### config.mk
export PLATFORM = asap7
export DESIGN_NAME = update_sequencer
export DESIGN_NICKNAME = d
export VERILOG_FILES = /design/src/rtl/update_sequencer.sv
export SDC_FILE = /design/constraint.sdc
export NUM_CORES = 1
export LEC_CHECK = 0
export BUFFER_PORTS_ARGS = -buffer_cell BUFx2_ASAP7_75t_R
export CORE_MARGIN = 1
export CORE_UTILIZATION = 50
export CORNER = TC
export CTS_BUF_LIST = BUFx16f_ASAP7_75t_R
export CTS_CLUSTER_DIAMETER = 8
export CTS_CLUSTER_SIZE = 40
export DETAILED_ROUTE_END_ITERATION = 10
export PLACE_DENSITY_LB_ADDON = 0.05
export SETUP_SLACK_MARGIN = 20.0
export SLEW_MARGIN = 5
export SYNTH_ARGS = -nofsm -noshare
export SYNTH_HDL_FRONTEND = slang
export SYNTH_SLANG_ARGS = --single-unit
### constraint.sdc
# times in ps, capacitances in fF
create_clock -name clk -period 520 [get_ports clk]
set_input_delay 26 -clock clk [delete_from_list [all_inputs] [get_ports clk]]
set_output_delay 26 -clock clk [all_outputs]
set_load 2 [all_outputs]
### src/rtl/update_sequencer.sv
// Upstream feeder for the arbitrage container: queues edge-weight updates in a FIFO
// and launches them one at a time, handshaking with container_reset/container_done.
module update_sequencer #(
  parameter int unsigned IDX_W   = 5,
  parameter int unsigned WT_W    = 32,
  parameter int unsigned NODES   = 32,
  parameter int unsigned DEPTH   = 16,
  parameter int unsigned TIMEOUT = 2**20
) (
  input  logic                     clk,
  input  logic                     reset_n,
  input  logic                     wr_valid,
  input  logic [IDX_W-1:0]         wr_src,
  input  logic [IDX_W-1:0]         wr_dst,
  input  logic [WT_W-1:0]          wr_e,
  output logic                     wr_ready,
  input  logic [IDX_W-1:0]         src_cfg,
  input  logic                     err_clr,
  input  logic                     container_done,
  output logic                     container_reset,
  output logic [IDX_W-1:0]         u_src,
  output logic [IDX_W-1:0]         u_dst,
  output logic [WT_W-1:0]          u_e,
  output logic [IDX_W-1:0]         src,
  output logic                     busy,
  output logic [$clog2(DEPTH):0]   fifo_count,
  output logic [15:0]              run_cnt,
  output logic                     bad_upd,
  output logic                     timeout_err
);

  localparam int unsigned PTR_W = $clog2(DEPTH);
  localparam int unsigned CNT_W = PTR_W + 1;
  localparam int unsigned ENT_W = 2 * IDX_W + WT_W;
  localparam int unsigned WD_W  = $clog2(TIMEOUT) + 1;

  typedef enum logic [1:0] {S_IDLE, S_LAUNCH, S_WAIT, S_RETIRE} state_e;

  state_e               state_q;
  logic [ENT_W-1:0]     mem_q [DEPTH];
  logic [PTR_W-1:0]     wr_ptr_q, rd_ptr_q;
  logic [CNT_W-1:0]     count_q, count_d;
  logic [WD_W-1:0]      wd_q;
  logic                 cr_q, busy_q, bad_q, tmo_q;
  logic [IDX_W-1:0]     u_src_q, u_dst_q, src_q;
  logic [WT_W-1:0]      u_e_q;
  logic [15:0]          run_cnt_q;

  logic upd_bad, push, pop, done_seen, tmo_hit;

  // Write acceptance and FIFO occupancy bookkeeping
  always_comb begin
    upd_bad   = (wr_src == wr_dst) || (32'(wr_src) >= NODES) || (32'(wr_dst) >= NODES);
    push      = wr_valid && wr_ready && !upd_bad;
    pop       = (state_q == S_LAUNCH);
    count_d   = count_q + CNT_W'(push) - CNT_W'(pop);
    // done still high in the pulse cycle is left over from the previous run
    done_seen = (state_q == S_WAIT) && container_done && !cr_q;
    tmo_hit   = (state_q == S_WAIT) && !done_seen && (wd_q == WD_W'(TIMEOUT - 1));
  end

  always_ff @(posedge clk) begin
    if (push) mem_q[wr_ptr_q] <= {wr_src, wr_dst, wr_e};
  end

  always_ff @(posedge clk or negedge reset_n) begin
    if (!reset_n) begin
      wr_ptr_q <= '0;
      rd_ptr_q <= '0;
      count_q  <= '0;
      bad_q    <= 1'b0;
      tmo_q    <= 1'b0;
    end else begin
      if (push) wr_ptr_q <= wr_ptr_q + PTR_W'(1);
      if (pop)  rd_ptr_q <= rd_ptr_q + PTR_W'(1);
      count_q <= count_d;
      bad_q   <= (wr_valid && wr_ready && upd_bad) || (bad_q && !err_clr);
      tmo_q   <= tmo_hit || (tmo_q && !err_clr);
    end
  end

  // Run sequencing: IDLE -> LAUNCH -> WAIT -> RETIRE
  always_ff @(posedge clk or negedge reset_n) begin
    if (!reset_n) begin
      state_q   <= S_IDLE;
      cr_q      <= 1'b0;
      busy_q    <= 1'b0;
      wd_q      <= '0;
      u_src_q   <= '0;
      u_dst_q   <= '0;
      u_e_q     <= '0;
      src_q     <= '0;
      run_cnt_q <= '0;
    end else begin
      unique case (state_q)
        S_IDLE: begin
          if (count_q != '0) state_q <= S_LAUNCH;
        end
        S_LAUNCH: begin
          {u_src_q, u_dst_q, u_e_q} <= mem_q[rd_ptr_q];
          src_q   <= src_cfg;
          cr_q    <= 1'b1;
          busy_q  <= 1'b1;
          wd_q    <= '0;
          state_q <= S_WAIT;
        end
        S_WAIT: begin
          cr_q <= 1'b0;
          wd_q <= wd_q + WD_W'(1);
          if (done_seen || tmo_hit) state_q <= S_RETIRE;
        end
        S_RETIRE: begin
          run_cnt_q <= run_cnt_q + 16'd1;
          busy_q    <= 1'b0;
          state_q   <= S_IDLE;
        end
        default: state_q <= S_IDLE;
      endcase
    end
  end

  assign wr_ready        = (count_q != CNT_W'(DEPTH));
  assign fifo_count      = count_q;
  assign container_reset = cr_q;
  assign u_src           = u_src_q;
  assign u_dst           = u_dst_q;
  assign u_e             = u_e_q;
  assign src             = src_q;
  assign busy            = busy_q;
  assign run_cnt         = run_cnt_q;
  assign bad_upd         = bad_q;
  assign timeout_err     = tmo_q;

endmodule

== Yosys cells after proc, flatten, opt, wreduce, memory -nomap -nowiden ==
Memory sizes are Yosys's and may differ from the RTL's. A register that Yosys moved wholly into a read port is not among the register bits.
Cells that the tools add are included.

* Flip-flop bits (word level): 61
* Bits in writable memories: 672
* Input port bits: 52
* Output and inout port bits: 73
* Word-level logic and storage cells: 56
* Memories kept: 1

* $add $sub $neg: 6
* Equal/unequal tests: 8
* Mux-type cells: 8
* Reduce and logical (&&, ||, !) cells: 22

{| class="wikitable"
|+ Memory list
! memory !! words !! width !! rd ports !! clocked after Yosys merged registers in !! wr ports !! line !! text
|-
| mem_q || 16 || 42 || 1 || 1 || 1 || 40 || <nowiki>logic [ENT_W-1:0] mem_q [DEPTH];</nowiki>
|}

{| class="wikitable"
|+ Operators with widths
! cell !! number
|-
| $pmux 21 s2 || 1
|-
| $add 21x1->21 const B || 1
|-
| $eq 21x20->1 const B || 1
|-
| $add 16x1->16 const B || 1
|-
| $logic_and 1x1->1 || 9
|-
| $add 4x1->4 const B || 2
|-
| $pmux 2 s4 || 1
|-
| $add 5x1->5 || 1
|-
| $eq 5x5->1 || 1
|-
| $logic_not 1->1 || 5
|-
| $ne 5x5->1 const B || 1
|-
| $reduce_bool 5->1 || 1
|-
| $sub 5x1->5 || 1
|-
| $eq 2x2->1 const B || 2
|-
| $mux 2 || 2
|-
| $pmux 1 s2 || 2
|-
| $reduce_bool 2->1 || 2
|-
| $logic_or 1x1->1 || 3
|-
| $eq 2x1->1 const B || 1
|-
| $logic_not 2->1 || 1
|-
| $mux 1 || 2
|-
| $ne 2x1->1 const B || 1
|-
| $ne 2x2->1 const B || 1
|-
| $reduce_and 2->1 || 1
|}

== Longest topological paths before layout ==
Gate-level depths: netlist of run 1.

* Depth in word-level cells: 9
* Gate-level depth with buffers: 15
* Gate-level depth less buffers: 10

== Least setup slack after synthesis of run 1 ==
OpenSTA, ideal clock, no wires.

* Kind: register -> register
* From: register count_q[0], in the netlist fifo_count[0]
* To: register count_q[3], in the netlist fifo_count[3]
* Library setup time: 18.9 ps
* Data arrival time: 408.5 ps
* Data required time: 501.1 ps
* Setup slack: 92.6 ps
* Cell stages (with the launch flop): 14
* Path buffers: 3
* Clock period less this slack: 427.4 ps
* Cells stage by stage: DFFASRHQNx1 -> AND4x1 -> AOI21x1 -> OA31x2 -> BUFx12f -> BUFx12f -> BUFx3 -> NOR2x2 -> OAI21x1 -> FAx1 -> INVx1 -> OR3x1 -> AND2x2 -> XNOR2x2

* Word-level cells in the longest chain between the ends: 5

{| class="wikitable"
|+ Ends and longest elaborated chain
! what !! line !! text
|-
| start, declared || 42 || <nowiki>logic [CNT_W-1:0] count_q, count_d;</nowiki>
|-
| start signal, assigned || 76 || <nowiki>count_q <= count_d;</nowiki>
|-
| $ne 5x5->1 || 122 || <nowiki>assign wr_ready = (count_q != CNT_W'(DEPTH));</nowiki>
|-
| $logic_and 1x1->1 (2 in a row) || 54 || <nowiki>push = wr_valid && wr_ready && !upd_bad;</nowiki>
|-
| $add 5x1->5 * || 56 || <nowiki>count_d = count_q + CNT_W'(push) - CNT_W'(pop);</nowiki>
|-
| $sub 5x1->5 * || 56 ||
|-
| via count_d[3] || 42 ||
|}

Mark *: on every way through the listed nets, which the timed path passes. The rest lies on a longest branch.
A chain may end at the register's enable or synchronous reset.

== Final worst setup path of run 1 ==
* From: register count_q[0], in the netlist fifo_count[0]
* To: memory mem_q[6][17] in the netlist's numbering

* Word-level cells in the longest chain between the ends: 5

{| class="wikitable"
|+ Ends and longest elaborated chain
! what !! line !! text
|-
| $ne 5x5->1 || 122 ||
|-
| $logic_and 1x1->1 (2 in a row) || 54 ||
|-
| $mux 1 || 63 || <nowiki>if (push) mem_q[wr_ptr_q] <= {wr_src, wr_dst, wr_e};</nowiki>
|-
| $mux 1 (implied by the code) || 63 ||
|-
| end, declared || 40 ||
|}

No other way between the ends.

==> run metrics, run 1 <==
result of the run finished, final reports clean; share of final-layout standard cells stronger than drive strength 1 between 30% and 40%; post-synthesis instance total roughly 4400; total number of H-tree levels 2; global-route wire length before repair between 20 and 25 mm; period utilisation layout between 80% and 90%; Tightest Hold Check Type input port to flip-flop; Port Buf Inserts 124; Routed WL per cell ~3 um; Sequential cell area ~240 um2; relative max-transition margin about 14%; Vias 39500; via count normalized by instance count between 8 and 9; Post-route DRC 0; mapped cell area roughly 550 um2; internal power contribution about 6.3 mW; number of setup violations in the final report 0; number of storage elements in the synthesis netlist between 700 and 800; Synthesis Warnings 1; global-route usage over all layers 13.87%; share of the synthesized area in compound gates (AO/OA/AOI/OAI) 28.46%; combinational group share of total power around 45%; DRT antenna net count 0; Worst setup EP type flip-flop; smallest hold slack between 8 and 9 ps; core outline area roughly 1100 um2; number of diodes added for antenna fixing 0; worst ir drop on vdd 6012 uV; M2 wire length 5.910 mm; count of routing violations after the opening detailed-route iteration around 1200; setup repair after global routing missed its margin false; slew of the pin with the lowest slew margin roughly 270 ps; Cell variety after synth 40; crit path max fanout 88; final critical path time including I/O delays and setup 451.7 ps; post-synthesis async set-or-reset flop share around an eighth; maximum number of pins on one net before global-route repair roughly 110; worst-case clock buffer depth 3; clock tree root driver cell BUFx16f; First-pass DRT Iterations 4; top-level port count 125; Worst setup SP type flip-flop; Die W between 30 and 40 um; final worst clock skew around 11 ps; final hold vios 0; M3 routed WL roughly 7.1 mm; Final nets 4544; Die Footprint ~1200 um2; cts bufs inserted a little under 50; area share of xor/xnor cells in the synthesized design less than 1%; most used flip-flop cell after synthesis DFFHQNx1; clock tree from TritonCTS done; simple-gate share of the synthesized area 16.05%; standard-cell row count about 120; area used by multi-input combinational logic approximately 250 um2; height of the die between 30 and 40 um; routability congestion estimate between 0.5 and 0.6; critical path arrival approximately 530 ps; placed wire-length estimate after detailed placement 7.894 mm; layout overhead on the synthesized area 6.662%; reg2reg setup slack around 68 ps; power per cell area 16560 nW/um2; adder and majority gate portion of the synthesized area less than 1%; share of total power in sequential cells around two fifths; starting density of the core 50.42%; M4 routed WL 1.437 mm; commonest cells after routing, fill and taps aside 752 x INVx1, 672 x DFFHQNx1, 530 x AND3x1; Max Clk Rate between 2000 and 2500 MHz; number of buffers inserted to repair setup after CTS 0; CP required slightly below 600 ps; classification of the worst setup path flip-flop to flip-flop; post-route setup TNS 0 ps; net switching power between 3 and 4 mW; clock insertion delay at the later pin of the skew report 86 ps; final max-slew violation count 0; via count of the first global-routing pass between 30000 and 40000; final global-route overflow total 0; max-cap violation count 0; proportion of power drawn by the clock network approximately 16%; largest family of logic cells by synthesized area compound AO/OA/AOI/OAI gates; standby leakage power 479.5 nW; switching part of the total power between 30% and 40%; most common library cell in the layout ignoring fill and taps INVx1; Filler cells approximately 5700; clock slew at the register clock pins of the worst setup and hold paths roughly 21 ps; part of the Yosys area used for sequential elements around 43%; Synth Area per Inst roughly 0.13 um2; Total Routed Length approximately 15 mm; clock net sink count approximately 780
worst max-delay path: stages, from the launching register on:
cell,delay [ps]
DFFASRHQNx1,78
AND4x1,49
AOI21x1,20
OA31x2,56
BUFx6f,38
BUFx10,36
AND3x1,48
AO21x2,26
through the flow:
step                setup slack [ps]  instances  cell area (um2)  power, mW  util [%]
floorplan                      92.57       4491            554.2      7.635         -
global placement               99.12       4621            550.7      8.165     50.51
detailed placement             98.74       4621            550.7      8.183     50.51
CTS                            112.6       4835            586.4      9.707     53.78
global route                   86.20       4835            586.4      10.01     53.78
finish                         68.31       4835            586.4      9.710     53.78
layer usage:
layer / track usage [%] / share of wire (%) / vias to the layer above
M1: - / - / 14650
M2: 34.99 / 40 / 22400
M3: 28.50 / 49 / 2292
M4: 2.275 / 9.8 / 157
M5: 1.642 / 1.3 / 0
M6: 0 / 0 / 0
M7: 0 / 0 / -
cells by family (layout without fill, tap and decap cells):
group | Yosys count | in the layout
adders and majority gates | 1 | 1
buffers and inverters | 1153 | 1191
DFF | 775 | 775
xor gates and xnor gates | 26 | 26
other | 1 | 103
AOI/OAI and AO/OA | 1444 | 1444
and+or+nand+nor | 989 | 989
power groups by stage:
stage	Clock (mW)	Combinational (mW)	Sequential (mW)
final	1.55	4.38	3.79
after global routing	1.60	4.58	3.83
after floorplan	0	3.84	3.80
after detailed placement	0	4.33	3.85
after CTS	1.55	4.36	3.79
after global placement	0	4.31	3.85
area by class of cell:
type	count	share of cell area, %
flip-flops and latches	775	40.08
clock inverters	36	1.634
tie cells	103	0.7683
inverters	753	5.629
well taps	306	1.522
multi-input cells	2460	42.47
repair buffers	349	4.998
clock buffers	53	2.899
worst paths after layout:
path	cells past startpoint	from	end
worst max-delay path	7	fifo_count[0]$_DFF_PN0_	mem_q[6][17]$_DFFE_PP_
worst min-delay path	3	wr_e[1]	mem_q[7][1]$_DFFE_PP_
worst max register to register	7	fifo_count[0]$_DFF_PN0_	mem_q[6][17]$_DFFE_PP_
worst min register to register	1	mem_q[10][32]$_DFFE_PP_	mem_q[10][32]$_DFFE_PP_
max in group asynchronous	5	reset_n	u_e[17]$_DFFE_PN0P_
min in group asynchronous	5	reset_n	run_cnt[1]$_DFFE_PN0P_
sequential cells by signal, summed over array words and instances, names as in the netlist, 5 cells and up:
name        cells
wd_q           21
mem_q         672
run_cnt        16
u_dst           5
u_e            32
fifo_count      5
u_src           5
src             5
cell usage after synthesis, types with 2 or more instances:
library cell	count	share of area, %
NOR3x1	3	0.088
OA21x2	337	6.3
AOI21x1	202	4.3
XNOR2x2	22	0.64
OAI21x1	10	0.21
INVx1	749	6.0
AND2x4	3	0.080
DFFASRHQNx1	103	7.1
AO32x1	5	0.11
AO21x2	409	7.6
OR3x1	24	0.38
BUFx2	297	3.9
BUFx12f	3	0.14
DFFHQNx1	672	36
AND2x2	20	0.32
OR4x1	16	0.30
OR2x2	11	0.18
AND3x1	530	8.4
AO221x1	44	1.2
BUFx3	74	1.2
XOR2x2	4	0.12
AND4x1	7	0.13
BUFx4f	2	0.042
OR5x1	3	0.064
NOR2x1	13	0.21
NAND3x1	2	0.058
NAND2x1	344	5.5
NAND2x2	12	0.32
OA211x2	94	2.0
INVx2	3	0.032
BUFx6f	24	0.64
OA222x2	84	2.7
AO21x1	256	4.1
repair_timing:
action,CTS,global route
hold buffers,125,0
endpoints found under the hold margin,665,0
gates resized for setup,0,0
(Power assumes the default switching activity.)
==> inputs of run 2 (changes only) <==
==> constraint.sdc (replaced) <==
# times in ps, capacitances in fF
create_clock -name clk -period 520 [get_ports clk]
set_input_delay 78 -clock clk [delete_from_list [all_inputs] [get_ports clk]]
set_output_delay 78 -clock clk [all_outputs]
set_load 2 [all_outputs]
==> run 2 against run 1 <==
Net effect:
- the run now ends with max-slew violations unresolved
- maximum frequency shrank 7.3%
- combinational power hardly changed
- sequential cell count stayed put
- power grew 0.20%
- wire length fell by 1.5%
- global-route usage fell by 0.24 points
- critical path depth grew 1
- sequential share of layout area grew 0.55 points
- setup slack lost 35 ps
- count of clock-buffer cells in the layout stayed put
- critical endpoint is now mem_q[0][17]$_DFFE_PP_
==> run metrics, run 2 (synthesis results as in run 1) <==
final critical path time including I/O delays and setup 487.2 ps (+35.48 ps); worst ir drop on vdd 5359 uV (-11%); clock tree root driver cell BUFx16f; total number of H-tree levels 2 (unchanged); Max Clk Rate 2053 MHz (-7.3%); layout overhead on the synthesized area 5.214%; commonest cells after routing, fill and taps aside 750 x INVx1, 672 x DFFHQNx1, 530 x AND3x1; most common library cell in the layout ignoring fill and taps INVx1; number of setup violations in the final report 0 (unchanged); slowest library cell on the worst path DFFASRHQNx1; CP required 597 ps (+2 ps); Tightest Hold Check Type input port to async pin; instance area after placement 551.6 um2 (+0.16%); area of all placed cells without fillers 578.4 um2 (-1.4%); Top cell by count, worst path BUFx24; cell chain of the critical path AND4x1 > AOI21x1 > OA31x2 > BUFx6f > BUFx24 > BUFx24 > AND3x1 > AO21x2; standard-cell row count 122 (unchanged); via count of the first global-routing pass 32510 (-1.3%); Die W 35.16 um (unchanged); global-route wire length before repair 20.59 mm (-1.6%); classification of the worst setup path flip-flop to flip-flop; Total Routed Length 14.47 mm (-1.5%); via count normalized by instance count 8.263 (+1.2%); power per cell area 16820 nW/um2 (+1.6%); placed wire-length estimate after detailed placement 8.139 mm (+3.1%); largest register by flop count mem_q; period utilisation layout 93.69% (+6.8 points); core outline area 1090 um2 (unchanged); final hold vios 0 (unchanged); number of diodes added for antenna fixing 0 (unchanged); count of routing violations after the opening detailed-route iteration 1036 (-13%); Post-route DRC 0 (unchanged); clock insertion delay at the later pin of the skew report 88 ps (+2 ps); global-route usage over all layers 13.63% (-0.24 points); standby leakage power 473.7 nW (-1.2%); cts bufs inserted 49 (unchanged); Worst setup SP type flip-flop; starting density of the core 50.42% (unchanged); clock tree from TritonCTS done; final worst clock skew 10.92 ps (+0.1882 ps); DRT antenna net count 0 (unchanged); power consumption 9.729 mW (+0.20%); clock slew at the register clock pins of the worst setup and hold paths 20 ps (about the same); Vias 39010 (-1.2%); post-route setup TNS 0 ps (unchanged); slew of the pin with the lowest slew margin 337.4 ps (+63.57 ps); Critical Path Max Stage Delay 76 ps (-3 ps); final standard cell utilization of the core 53.05% (-0.73 points); routability congestion estimate 0.5598 (+0.96%); height of the die 35.16 um (unchanged); critical path arrival 564 ps (+37 ps); share of final-layout standard cells stronger than drive strength 1 30.01% (-1.7 points); final max-slew violation count 35 (+35); First-pass DRT Iterations 4 (unchanged); worst-case clock buffer depth 3 (unchanged); Die Footprint 1236 um2 (unchanged); clock net sink count 775 (unchanged); Filler cells 5790 (+1.8%); Worst setup EP type flip-flop; Port Buf Inserts 124 (unchanged); Routed WL per cell 3.065 um (+0.92%); relative max-transition margin -5.433% (-20 points); result of the run finished, violations left; maximum number of pins on one net before global-route repair 147 (+31%); Largest register FFs 672 (unchanged); Final nets 4427 (-2.6%); top-level port count 125 (unchanged); failing checks max-slew violations; max-cap violation count 0 (unchanged); setup repair after global routing missed its margin false; final global-route overflow total 0 (unchanged); crit path max fanout 126 (+43%)
-- run 2: path summary, 6_finish.rpt --
path                       cells past startpoint  slack [ps]                endpoint               startpoint
setup reg to reg                               8          33  mem_q[0][17]$_DFFE_PP_  fifo_count[0]$_DFF_PN0_
hold / removal                                 2          13    wd_q[11]$_DFFE_PN0P_                  reset_n
min in group clk                               3          19   timeout_err$_DFF_PN0_                  err_clr
hold reg to reg                                1          54  mem_q[2][32]$_DFFE_PP_   mem_q[2][32]$_DFFE_PP_
setup / recovery                               8          33  mem_q[0][17]$_DFFE_PP_  fifo_count[0]$_DFF_PN0_
max in group asynchronous                      3         374     u_e[26]$_DFFE_PN0P_                  reset_n
-- run 2: worst max-delay path: cells and delay by family (launching register included) --
kind / cells / cell delay [ps]
simple gates: 2 / 93
flops: 1 / 76
compound gates: 3 / 100
buf+inv: 3 / 121
-- run 2: power by group --
part | internal, mW | switching (mW) | total [mW]
logic | 2.26 | 2.12 | 4.39
registers | 3.27 | 0.510 | 3.78
clock network | 0.772 | 0.789 | 1.56
-- run 2: per-stage QoR --
step	std cells	hold slack (ps)	setup slack [ps]
final	4721	13.45	32.83
after global routing	4721	9.586	37.50
after CTS	4720	8.138	109.6
after detailed placement	4626	53.89	49.15
after global placement	4626	53.42	45.43
after floorplan	4491	52.25	48.12
-- run 2: area by class of cell --
cell class / count / area (um2) / area share, %
well taps: 306 / 8.923 / 1.543
multi-input cells: 2460 / 249.1 / 43.06
flip-flops and latches: 775 / 235.0 / 40.63
repair buffers: 232 / 21.68 / 3.748
tie cells: 103 / 4.505 / 0.7789
clock buffers: 53 / 17.00 / 2.939
inverters: 753 / 33.01 / 5.707
clock inverters: 39 / 9.244 / 1.598
-- run 2: metal layers --
layer / global-route usage (%) / wire length (um)
M2: 34.22 / 5870
M3: 27.72 / 6955
M4: 2.679 / 1406
M5: 1.719 / 236
M6: 0 / 0
M7: 0 / 0
-- run 2: repair_timing --
action,in CTS,in global routing
endpoints found under the hold margin,8,0
setup buffers,0,0
resized for setup,0,0
hold buffers,2,0
==> inputs of run 3 (changes only) <==
==> constraint.sdc (replaced) <==
# times in ps, capacitances in fF
create_clock -name clk -period 520 [get_ports clk]
set_input_delay 0 -clock clk [delete_from_list [all_inputs] [get_ports clk]]
set_output_delay 0 -clock clk [all_outputs]
set_load 2 [all_outputs]
==> run 3 against run 2 <==
Net effect:
- sequential share of layout area decreased by 1.1 points
- core utilization grew 1.4 points
- the run still ends with max-slew violations unresolved
- combinational power grew 2%
- critical path type unchanged
- setup slack got worse by 18 ps
- die area did not move
- clock power about the same
==> run metrics, run 3 (synthesis results as in run 1) <==
final worst clock skew 10.51 ps (-0.4088 ps); Critical path destination mem_q[5][13]$_DFFE_PP_; critical path arrival 576 ps (+12 ps); DRT antenna net count 0 (unchanged); post-placement worst setup slack 92.18 ps (+43.03 ps); via count of the first global-routing pass 33570 (+3.2%); clock insertion delay at the later pin of the skew report 90 ps (+2 ps); worst-case clock buffer depth 3 (unchanged); placed wire-length estimate after detailed placement 8.096 mm (-0.53%); period utilisation layout 97.08% (+3.4 points); slew of the pin with the lowest slew margin 373.4 ps (+35.97 ps); Worst Reg-to-Reg Cells 8 (unchanged); global-route usage over all layers 13.59% (-0.042 points); First-pass DRT Iterations 4 (unchanged); share of final-layout standard cells stronger than drive strength 1 33.10% (+3.1 points); final standard cell utilization of the core 54.46% (+1.4 points); count of routing violations after the opening detailed-route iteration 1093 (+5.5%); result of the run finished, violations left; layout overhead on the synthesized area 8.022%; top-level port count 125 (unchanged); number of setup violations in the final report 0 (unchanged); Post-route DRC 0 (unchanged); clock slew at the register clock pins of the worst setup and hold paths 18 ps (-3 ps); CP required 591 ps (-6 ps); crit path max fanout 105 (-17%); clock net sink count 775 (unchanged); maximum number of pins on one net before global-route repair 135 (-8.2%); standard-cell row count 122 (unchanged); core outline area 1090 um2 (unchanged); Die Footprint 1236 um2 (unchanged); global-route wire length before repair 20.69 mm (+0.52%); via count normalized by instance count 8.049 (-2.6%); Max Clk Rate 1981 MHz (-3.5%); Die W 35.16 um (unchanged); relative max-transition margin -16.67% (-11 points); most common library cell in the layout ignoring fill and taps INVx1; clock tree from TritonCTS done; starting density of the core 50.42% (unchanged); slack of the critical path 15.17 ps (-17.67 ps); number of buffers inserted to repair setup after CTS 0 (unchanged); height of the die 35.16 um (unchanged); Final nets 4630 (+4.6%); number of diodes added for antenna fixing 0 (unchanged); Sequential cell area 235.0 um2 (unchanged); setup repair after global routing missed its margin false; max-cap violation count 0 (unchanged); Tightest Hold Check Type input port to async pin; reg2reg setup slack 15 ps (-18 ps); instance area after placement 551.3 um2 (about the same); failing checks max-slew violations; Worst setup EP type flip-flop; Crit. Startpoint fifo_count[0]$_DFF_PN0_; final critical path time including I/O delays and setup 504.8 ps (+17.67 ps); Port Buf Inserts 124 (unchanged); Total Routed Length 14.38 mm (-0.59%); Largest register FFs 672 (unchanged); largest register by flop count mem_q; final global-route overflow total 0 (unchanged); Routed WL per cell 2.920 um (-4.7%); commonest cells after routing, fill and taps aside 750 x INVx1, 672 x DFFHQNx1, 530 x AND3x1; Vias 39640 (+1.6%); final hold vios 0 (unchanged); worst ir drop on vdd 5487 uV (+2.4%); cts bufs inserted 50 (+2.0%); Filler cells 5869 (+1.4%); classification of the worst setup path flip-flop to flip-flop; reg-to-reg critical path startpoint fifo_count[0]$_DFF_PN0_; power per cell area 16580 nW/um2 (-1.4%); clock tree root driver cell BUFx16f; Worst setup SP type flip-flop; area used by multi-input combinational logic 249.1 um2 (unchanged); routability congestion estimate 0.5540 (-1.0%); final max-slew violation count 99 (+180%); post-route setup TNS 0 ps (unchanged); standby leakage power 487.4 nW (+2.9%); capturing point of the worst reg2reg path mem_q[5][13]$_DFFE_PP_; total number of H-tree levels 2 (unchanged); area of all placed cells without fillers 593.9 um2 (+2.7%); smallest hold slack 5.773 ps (-7.677 ps)
[run 3: routing by layer]
| metal | up-vias | wire length, um | GRT usage (%) |
|---|---|---|---|
| M3 | 2191 | 6887 | 27.43 |
| M6 | 0 | 0 | 0 |
| M5 | 0 | 230 | 1.813 |
| M4 | 188 | 1375 | 2.533 |
| M2 | 22430 | 5889 | 34.44 |
| M7 | - | 0 | 0 |
| M1 | 14830 | - | - |
[run 3: through the flow]
step,cells,power (mW)
finish,4925,9.846
global route,4925,10.15
CTS,4925,9.841
detailed placement,4627,8.207
global placement,4627,8.193
floorplan,4491,7.635
[run 3: report_power, final]
part	internal [mW]	switching, mW
Combinational	2.32	2.15
Clock	0.795	0.791
Sequential	3.27	0.513
Total	6.39	3.45
[run 3: worst min-delay path by stage]
stage               slack, ps  cells after the start                    end     from
floorplan                 -21                      0      bad_upd$_DFF_PN0_  reset_n
global placement           15                      2  timeout_err$_DFF_PN0_  err_clr
detailed placement         16                      2  timeout_err$_DFF_PN0_  err_clr
CTS                       0.3                      6   u_dst[0]$_DFFE_PN0P_  reset_n
global route                5                      6   u_dst[0]$_DFFE_PN0P_  reset_n
finish                      6                      6     src[4]$_DFFE_PN0P_  reset_n
[run 3: layout make-up]
type / count / share of cell area, %
multi-input cells: 2460 / 41.94
repair buffers: 434 / 6.012
tie cells: 103 / 0.7586
inverters: 753 / 5.558
clock buffers: 55 / 2.971
clock inverters: 39 / 1.687
well taps: 306 / 1.503
flip-flops and latches: 775 / 39.57
[run 3: repair_timing]
action / in CTS / in global routing
endpoints found under the hold margin: 725 / 0
hold buffers: 204 / 0
resized for setup: 0 / 0
[run 3: worst max-delay path, cell delays in order (launching register included)]
cell and delay (ps):
DFFASRHQNx1 76, AND4x1 48, AOI21x1 20, OA31x2 54, BUFx6f 43, BUFx10 57
AOI21x1 32, AO21x1 22, BUFx2 18
